--- config.mk ---
export PLATFORM = ihp-sg13g2
export DESIGN_NAME = fact_mult_core
export DESIGN_NICKNAME = d
export VERILOG_FILES = /design/src/rtl/fact_pkg.sv /design/src/rtl/fact_mul_serial.sv /design/src/rtl/fact_mult_core.sv
export SDC_FILE = /design/constraint.sdc
export NUM_CORES = 2
export LEC_CHECK = 0
export ABC_AREA = 1
export BUFFER_PORTS_ARGS = -buffer_cell sg13g2_buf_2
export CORE_MARGIN = 20
export CORE_UTILIZATION = 25
export CTS_CLUSTER_DIAMETER = 150
export DETAILED_ROUTE_END_ITERATION = 10
export SLEW_MARGIN = 20
export SYNTH_ARGS = -nofsm -noshare
export SYNTH_HDL_FRONTEND = slang
export SYNTH_HIERARCHICAL = 1
export SYNTH_SLANG_ARGS = --single-unit
--- constraint.sdc ---
create_clock -name clk -period 7.6 [get_ports clk]
set_input_delay 1.14 -clock clk [delete_from_list [all_inputs] [get_ports clk]]
set_output_delay 1.14 -clock clk [all_outputs]
set_load 0.03 [all_outputs]
--- src/rtl/fact_pkg.sv ---
// Shared constants for the factorial datapath: widths and the controller's
// three-state encoding.
package fact_pkg;

    localparam int unsigned OPERAND_W = 64;
    localparam int unsigned RESULT_W  = 128;
    localparam int unsigned BITCNT_W  = 6;

    localparam logic [1:0] ST_INIT = 2'b00;
    localparam logic [1:0] ST_MULT = 2'b01;
    localparam logic [1:0] ST_DONE = 2'b10;

endpackage

--- src/rtl/fact_mul_serial.sv ---
// 128x64 LSB-first shift-add multiplier: one multiplier bit per step cycle,
// product available on acc_next_c_o in the cycle step_done_c_o is high.
module fact_mul_serial
    import fact_pkg::*;
(
    input  logic                 clk,
    input  logic                 reset_n,
    input  logic                 clear_i,
    input  logic                 arm_i,
    input  logic                 step_i,
    input  logic [RESULT_W-1:0]  mcand_i,
    input  logic [OPERAND_W-1:0] mplier_i,
    output logic [RESULT_W-1:0]  acc_next_c_o,
    output logic                 step_done_c_o
);

    logic [RESULT_W-1:0]  acc_q,    acc_d;
    logic [RESULT_W-1:0]  mcand_q,  mcand_d;
    logic [OPERAND_W-1:0] mplier_q, mplier_d;
    logic [BITCNT_W-1:0]  bitcnt_q, bitcnt_d;

    assign acc_next_c_o  = acc_q + (mplier_q[0] ? mcand_q : '0);
    assign step_done_c_o = step_i && (bitcnt_q == BITCNT_W'(OPERAND_W - 1));

    // Clear beats arm, arm beats step so a re-arm can replace the final step.
    always_comb begin
        acc_d    = acc_q;
        mcand_d  = mcand_q;
        mplier_d = mplier_q;
        bitcnt_d = bitcnt_q;
        if (clear_i) begin
            acc_d    = '0;
            mcand_d  = '0;
            mplier_d = '0;
            bitcnt_d = '0;
        end else if (arm_i) begin
            acc_d    = '0;
            mcand_d  = mcand_i;
            mplier_d = mplier_i;
            bitcnt_d = '0;
        end else if (step_i) begin
            acc_d    = acc_next_c_o;
            mcand_d  = mcand_q << 1;
            mplier_d = mplier_q >> 1;
            bitcnt_d = bitcnt_q + BITCNT_W'(1);
        end
    end

    always_ff @(posedge clk) begin
        if (!reset_n) begin
            acc_q    <= '0;
            mcand_q  <= '0;
            mplier_q <= '0;
            bitcnt_q <= '0;
        end else begin
            acc_q    <= acc_d;
            mcand_q  <= mcand_d;
            mplier_q <= mplier_d;
            bitcnt_q <= bitcnt_d;
        end
    end

endmodule

--- src/rtl/fact_mult_core.sv ---
// Factorial datapath: INIT/MULT/DONE sequencer, factor down-counter and result
// register around a serial multiplier. N! is kept modulo 2^128.
module fact_mult_core
    import fact_pkg::*;
(
    input  logic                 clk,
    input  logic                 reset_n,
    input  logic                 op_start,
    input  logic                 op_clear,
    input  logic [OPERAND_W-1:0] operand,
    output logic [RESULT_W-1:0]  result,
    output logic                 op_done,
    output logic [1:0]           state
);

    logic [1:0]           state_q,  state_d;
    logic [RESULT_W-1:0]  result_q, result_d;
    logic [OPERAND_W-1:0] factor_q, factor_d;
    logic                 op_done_q, op_done_d;

    logic                 clr_c, arm_c, step_c;
    logic [RESULT_W-1:0]  arm_mcand_c;
    logic [OPERAND_W-1:0] arm_mplier_c;
    logic [RESULT_W-1:0]  acc_next_c;
    logic                 step_done_c;
    logic [OPERAND_W-1:0] factor_dec_c;
    logic                 last_step_c;

    assign factor_dec_c = factor_q - OPERAND_W'(1);
    assign last_step_c  = factor_dec_c < OPERAND_W'(2);

    fact_mul_serial u_mul (
        .clk           (clk),
        .reset_n       (reset_n),
        .clear_i       (clr_c),
        .arm_i         (arm_c),
        .step_i        (step_c),
        .mcand_i       (arm_mcand_c),
        .mplier_i      (arm_mplier_c),
        .acc_next_c_o  (acc_next_c),
        .step_done_c_o (step_done_c)
    );

    always_ff @(posedge clk) begin
        if (!reset_n) state_q <= ST_INIT;
        else          state_q <= state_d;
    end

    always_comb begin
        state_d = state_q;
        if (op_clear) begin
            state_d = ST_INIT;
        end else begin
            case (state_q)
                ST_INIT: if (op_start) state_d = (operand <= OPERAND_W'(2)) ? ST_DONE : ST_MULT;
                ST_MULT: if (step_done_c && last_step_c) state_d = ST_DONE;
                ST_DONE: state_d = ST_DONE;
                default: state_d = ST_INIT;
            endcase
        end
    end

    // op_done trails entry into DONE by one edge; clear drops it immediately.
    always_comb begin
        result_d     = result_q;
        factor_d     = factor_q;
        op_done_d    = (state_q == ST_DONE);
        clr_c        = 1'b0;
        arm_c        = 1'b0;
        step_c       = 1'b0;
        arm_mcand_c  = '0;
        arm_mplier_c = '0;
        if (op_clear || state_q == 2'b11) begin
            result_d  = '0;
            factor_d  = '0;
            op_done_d = 1'b0;
            clr_c     = 1'b1;
        end else begin
            case (state_q)
                ST_INIT: begin
                    if (op_start) begin
                        result_d = (operand < OPERAND_W'(2)) ? RESULT_W'(1) : RESULT_W'(operand);
                        if (operand > OPERAND_W'(2)) begin
                            factor_d     = operand - OPERAND_W'(1);
                            arm_c        = 1'b1;
                            arm_mcand_c  = RESULT_W'(operand);
                            arm_mplier_c = operand - OPERAND_W'(1);
                        end
                    end
                end
                ST_MULT: begin
                    step_c = 1'b1;
                    if (step_done_c) begin
                        result_d = acc_next_c;
                        factor_d = factor_dec_c;
                        if (!last_step_c) begin
                            arm_c        = 1'b1;
                            arm_mcand_c  = acc_next_c;
                            arm_mplier_c = factor_dec_c;
                        end
                    end
                end
                default: ;
            endcase
        end
    end

    always_ff @(posedge clk) begin
        if (!reset_n) begin
            result_q  <= '0;
            factor_q  <= '0;
            op_done_q <= 1'b0;
        end else begin
            result_q  <= result_d;
            factor_q  <= factor_d;
            op_done_q <= op_done_d;
        end
    end

    assign result  = result_q;
    assign op_done = op_done_q;
    assign state   = state_q;

endmodule

## Word level (Yosys, flattened, before mapping)

Index checks and enable logic that the tools add are counted.

| storage, ports and cells | value |
|---|---|
| bits of input ports | 68 |
| logic and storage cells | 76 |
| register bits | 521 |
| output and inout port bits | 131 |

| operators by class | value |
|---|---|
| equality and inequality tests | 8 |
| $lt $le $gt $ge | 4 |
| bitwise operators | 1 |
| reduce and logical (&&, ||, !) cells | 13 |
| add/subtract/negate cells | 4 |
| muxes and demuxes | 38 |

Operators with widths:

| kind | count |
|---|---|
| 2-to-1 mux 128 bit | 8 |
| 2-to-1 mux 64 bit | 13 |
| case mux 128 bit (2 select lines) | 2 |
| case mux 64 bit (2 select lines) | 2 |
| adder 128 bit | 1 |
| < comparator 64 x 2 -> 1 bit (second input constant) | 2 |
| subtractor 64 x 1 -> 64 bit (second input constant) | 2 |
| greater-than comparator 64 x 2 -> 1 bit (second input constant) | 1 |
| <= comparator 64 x 2 -> 1 bit (second input constant) | 1 |
| 2-to-1 mux 1 bit | 8 |
| inequality test 2 bit (second input constant) | 4 |
| adder 6 x 1 -> 6 bit (second input constant) | 1 |
| == test 6 bit (second input constant) | 1 |
| 2-to-1 mux 2 bit | 3 |
| case mux 2 bit (3 select lines) | 1 |
| OR reduction 2 bit | 3 |
| == test 2 bit (second input constant) | 2 |
| AND reduction 4 bit | 1 |
| nonzero test 2 bit | 2 |
| AND reduction 3 bit | 1 |
| OR reduction 3 bit | 1 |
| == test 2 x 1 -> 1 bit (second input constant) | 1 |
| logical AND 1 bit | 2 |
| logical NOT 2 bit | 1 |
| other kinds (4) | 4 |

## Longest topological paths before layout

| depth | value |
|---|---|
| depth after elaboration | 8 |
| mapped depth | 54 |

## Hierarchy

Netlist, hierarchy kept.

Modules (own cells, without submodules):

| module | cells each | area each (µm²) | seq. area each (µm²) | instances |
|---|---|---|---|---|
| fact_mul_serial | 3481 | 43190.2 | 15970.3 | 1 |
| fact_mult_core | 2041 | 25936.9 | 9552.8 | 1 |

## Worst setup path after synthesis

Ideal clock, no wire load.

| timing | value |
|---|---|
| path type | input port to flip-flop |
| from | in operand[54] |
| to | reg u_mul.acc_q[100] |
| data required time | 7.476 ns |
| slack | 4.075 ns |
| arrival | 3.401 ns |
| cell stages on the path | 24 |
| buffers on the path | 7 |
| cell sequence | buf_1 nor2_1 inv_1 nor3_1 inv_1 nor3_1 inv_1 nor3_1 inv_1 nor4_1 nand4_1 nand2_1 nor2_1 buf_1 buf_1 inv_1 a21oi_1 buf_1 nor2_1 buf_1 buf_16 buf_1 o21ai_1 a21oi_1 |

| between the ends | value |
|---|---|
| word-level cells in the longest chain between the ends | 6 |

RTL lines:

| what | RTL line | text |
|---|---|---|
| start, declared | fact_mult_core.sv:10 | `input logic [OPERAND_W-1:0] operand,` |
| greater-than comparator 64 x 2 -> 1 bit | fact_mult_core.sv:83 | `if (operand > OPERAND_W'(2)) begin` |
| 2-to-1 mux 1 bit | fact_mult_core.sv:83 |  |
| 2-to-1 mux 1 bit | fact_mult_core.sv:81 | `if (op_start) begin` |
| case mux 1 bit (2 select lines) | fact_mult_core.sv:79 | `case (state_q)` |
| 2-to-1 mux 1 bit | fact_mult_core.sv:73 | `if (op_clear \|\| state_q == 2'b11) begin` |
| named net arm_c | fact_mult_core.sv:21 | `logic clr_c, arm_c, step_c;` |
| OR reduction 3 bit (no line) | -- |  |
| end signal, assigned | fact_mul_serial.sv:51 | `acc_q <= '0;` |
| end signal, assigned | fact_mul_serial.sv:56 | `acc_q <= acc_d;` |
| end, declared | fact_mul_serial.sv:17 | `logic [RESULT_W-1:0] acc_q, acc_d;` |

The timed path passes the listed nets, and every way through them passes these cells.
A chain may end at the register's enable or synchronous reset.

## Worst setup path after layout

| timing | value |
|---|---|
| from | reg factor_q[0] |
| to | reg u_mul.mcand_q[29] |

| between the ends | value |
|---|---|
| word-level cells in the longest chain between the ends | 7 |

RTL lines:

| what | RTL line | text |
|---|---|---|
| start, declared | fact_mult_core.sv:18 | `logic [OPERAND_W-1:0] factor_q, factor_d;` |
| start signal, assigned | fact_mult_core.sv:115 | `factor_q <= factor_d;` |
| subtractor 64 x 1 -> 64 bit (*) | fact_mult_core.sv:29 | `assign factor_dec_c = factor_q - OPERAND_W'(1);` |
| < comparator 64 x 2 -> 1 bit (*) | fact_mult_core.sv:30 | `assign last_step_c = factor_dec_c < OPERAND_W'(2);` |
| 2-to-1 mux 1 bit (*) | fact_mult_core.sv:96 | `if (!last_step_c) begin` |
| 2-to-1 mux 1 bit (*) | fact_mult_core.sv:93 | `if (step_done_c) begin` |
| case mux 1 bit (2 select lines) (*) | fact_mult_core.sv:79 |  |
| 2-to-1 mux 1 bit (*) | fact_mult_core.sv:73 |  |
| named net arm_c | fact_mult_core.sv:21 |  |
| 2-to-1 mux 128 bit / nonzero test 2 bit (equally long branches) | -- |  |
| end signal, assigned | fact_mul_serial.sv:57 | `mcand_q <= mcand_d;` |
| end, declared | fact_mul_serial.sv:18 | `logic [RESULT_W-1:0] mcand_q, mcand_d;` |

Mark *: on every way through the listed nets, which the timed path passes. The rest lies on a longest branch.

==> results.txt <==
static leakage: 12400 nW
P per Cell Area: 90.9 nW/um2
Syn Area/Cell: 12.5 um2
Peak VDD IR: 0.00687 V
number of setup buffers added after CTS: 0
fill cell count: 18900
Antenna Nets Post-Route: 0
status: finished, violations left
share of layout cells above drive strength 1: 9.15%
Clock transition at path regs: 20 ps
Crit path largest cell delay: 440 ps
GPL Wtd Cong: 0.549
max-fanout violation count: 1
Area after DPL: 73900 um2
final cell count without fillers: 6384
initial antenna violation count: 3
Inserted Clock Buffers: 84
Slew Limit Headroom: 67.8%
fin crit period: 5050 ps
DRT Pass-1 Iters: 6
I/O Buffers: 198
post-route cell area: 78400 um2
initial standard-cell utilization of the core: 25.2%
CTS Hold Bufs: 0
Peak Freq: 198 MHz
Remaining DRCs: 0
H-tree depth: 4
worst-case clock buffer depth: 3
core area: 274000 um2
CTS resizes: 0
antenna cells: 0
slowest CP cell: nand4_1
row cnt: 138
CTS tree: done
final setup fails: 0
Ys Warns: 4
crit share post-route: 66.4%
Worst Skew: 14.8 ps
Worst Path Required: 7820 ps
Wirelength per Cell: 27.9 um
Synth cell types: 37
critical path fanouts, max: 8
via count: 38000
Final TNS setup: 0 ps
area of the multi-input gates: 34700 um2
final core utilization: 28.6%
# Taps: 0
Pins Over Slew Limit: 0
chip width: 566 um
most numerous cell on the critical path: buf_1
first-pass GRT wire length: 266000 um
Die Y: 566 um
Clk Latency, worst-skew pair: 350 ps
register area: 25500 um2
# IOs: 199
CP endpoint kind: flop
Initial DRC Count: 2222
clock sink count: 521
Worst path top cell family by delay: simple AND/OR/NAND/NOR gates
Seq/Total Area, Yosys: 36.9%
root buffer cell: buf_16
mapped cell area: 69100 um2
total global routing track utilization: 6.98%
layout overhead on the synthesized area: 13.4%
final WL: 178000 um
final hold vios: 0
Vias/cell: 5.95
failing checks: fanout limit
worst slew pin tran: 806 ps
Hold WC Path Type: reg -> reg
Total Power: 7.13 mW
Mapped Cells: 5522
vias in the first global route: 38000
Seq cells post-synth: 521
largest net degree at the start of global routing: 17
die area: 320000 um2
maxcap violations: 0
hpwl dp: 148000 um
worst path arrival time: 5260 ps
Cells after DPL: 6282
Worst Setup Start Kind: flop
Final nets: 6436
critical path class: reg -> reg
number of buffers and inverters on the critical path: 6
unrepaired setup endpoints after global routing: false
Congestion Overflow GR: 0
-- cell usage after synthesis (all sizes together) --
library cell / count / area, um2
a21oi: 898 / 8200
inv: 895 / 4900
nand2: 625 / 5170
nor2: 612 / 4500
dfrbpq: 521 / 25500
buf: 405 / 4010
o21ai: 314 / 2850
nor3: 299 / 3200
nand3: 200 / 1810
xnor2: 143 / 2080
a22oi: 136 / 1480
a221oi: 110 / 1600
nor2b: 95 / 873
and2: 92 / 835
a21o: 45 / 572
nand2b: 43 / 417
xor2: 24 / 348
and3: 21 / 267
nor4: 19 / 229
nand4: 14 / 152
nand3b: 5 / 63.5
or2: 2 / 18.1
or3: 2 / 25.4
tiehi: 2 / 14.5
-- report_power, final --
part	switching, mW	internal [mW]
Clock	0.944	1.88
Combinational	0.370	0.129
Sequential	0.0232	3.77
-- kinds of logic after synthesis --
kind of cell	after synthesis	synth area share, %
xor+xnor	167	3.51
buf+inv	1300	12.9
other cells	2	0.0210
compound gates	1503	21.3
simple gates	2029	25.4
flops	521	36.9
-- flip-flops by register name (all words and copies together) (netlist names) --
signal and flops:
result 128, u_mul/acc_q 128, u_mul/mcand_q 128, factor_q 64, u_mul/mplier_q 64, u_mul/bitcnt_q 6, state 2, op_done 1
-- tightest hold or removal path, stage by stage, from the launching register on --
cell and delay [ps]:
dfrbpq_1 170, nand2_1 40, a21oi_1 50
-- final cells by class --
type / count / share of cell area, %
clock inverter: 3 / 0.0278
multi-input combinational: 3699 / 44.2
inverter: 895 / 6.24
tie: 521 / 4.82
sequential: 521 / 32.5
clock buffer: 99 / 5.70
timing repair buffer: 646 / 6.44
-- placed cells by master, fill, tap and decap left out --
cell        n
nor3_1    232
and2_1     92
nand3b_1    5
a21o_1     45
buf_16     98
buf_8       1
xnor2_1   143
nand3_1   200
nand2b_2    5
nand4_1    14
tiehi     521
a21oi_2    10
nor2_1    596
or3_1       2
nor2b_1    92
nor4_2      2
nand2b_1   38
a221oi_1  110
inv_1     889
inv_2       7
inv_4       1
nand2_1   450
nand2_2   175
a21oi_1   888
buf_2     198
nor2b_2     3
xor2_1     24
dfrbpq_1  521
or2_1       2
nor2_2     16
a22oi_1   136
o21ai_1   314
nor4_1     17
nor3_2     67
and3_1     21
buf_1     448
inv_8       1
-- worst paths after layout --
kind                                  start                 to  slack [ps]  cells past startpoint
worst max register to register  factor_q[0]  u_mul/mcand_q[29]        2550                     26
worst max-delay path            factor_q[0]  u_mul/mcand_q[29]        2550                     26
worst min-delay path             result[92]         result[92]         300                      2
worst min register to register   result[92]         result[92]         300                      2
-- through the flow --
stage	hold slack [ps]	setup WS (ps)
2_1_floorplan	283	4080
3_3_place_gp	289	2460
3_5_place_dp	292	2340
4_1_cts	303	2650
5_1_grt	313	2160
6_report	299	2550
-- metal layers --
metal | track usage (%) | vias up | routed length (um)
Metal4 | 0.157 | 51 | 7010
Metal5 | 0.176 | - | 1410
Metal1 | - | 19600 | -
Metal3 | 12.6 | 1106 | 87400
Metal2 | 15.2 | 17200 | 82000
Note: power is estimated with default switching activity, not from simulation.
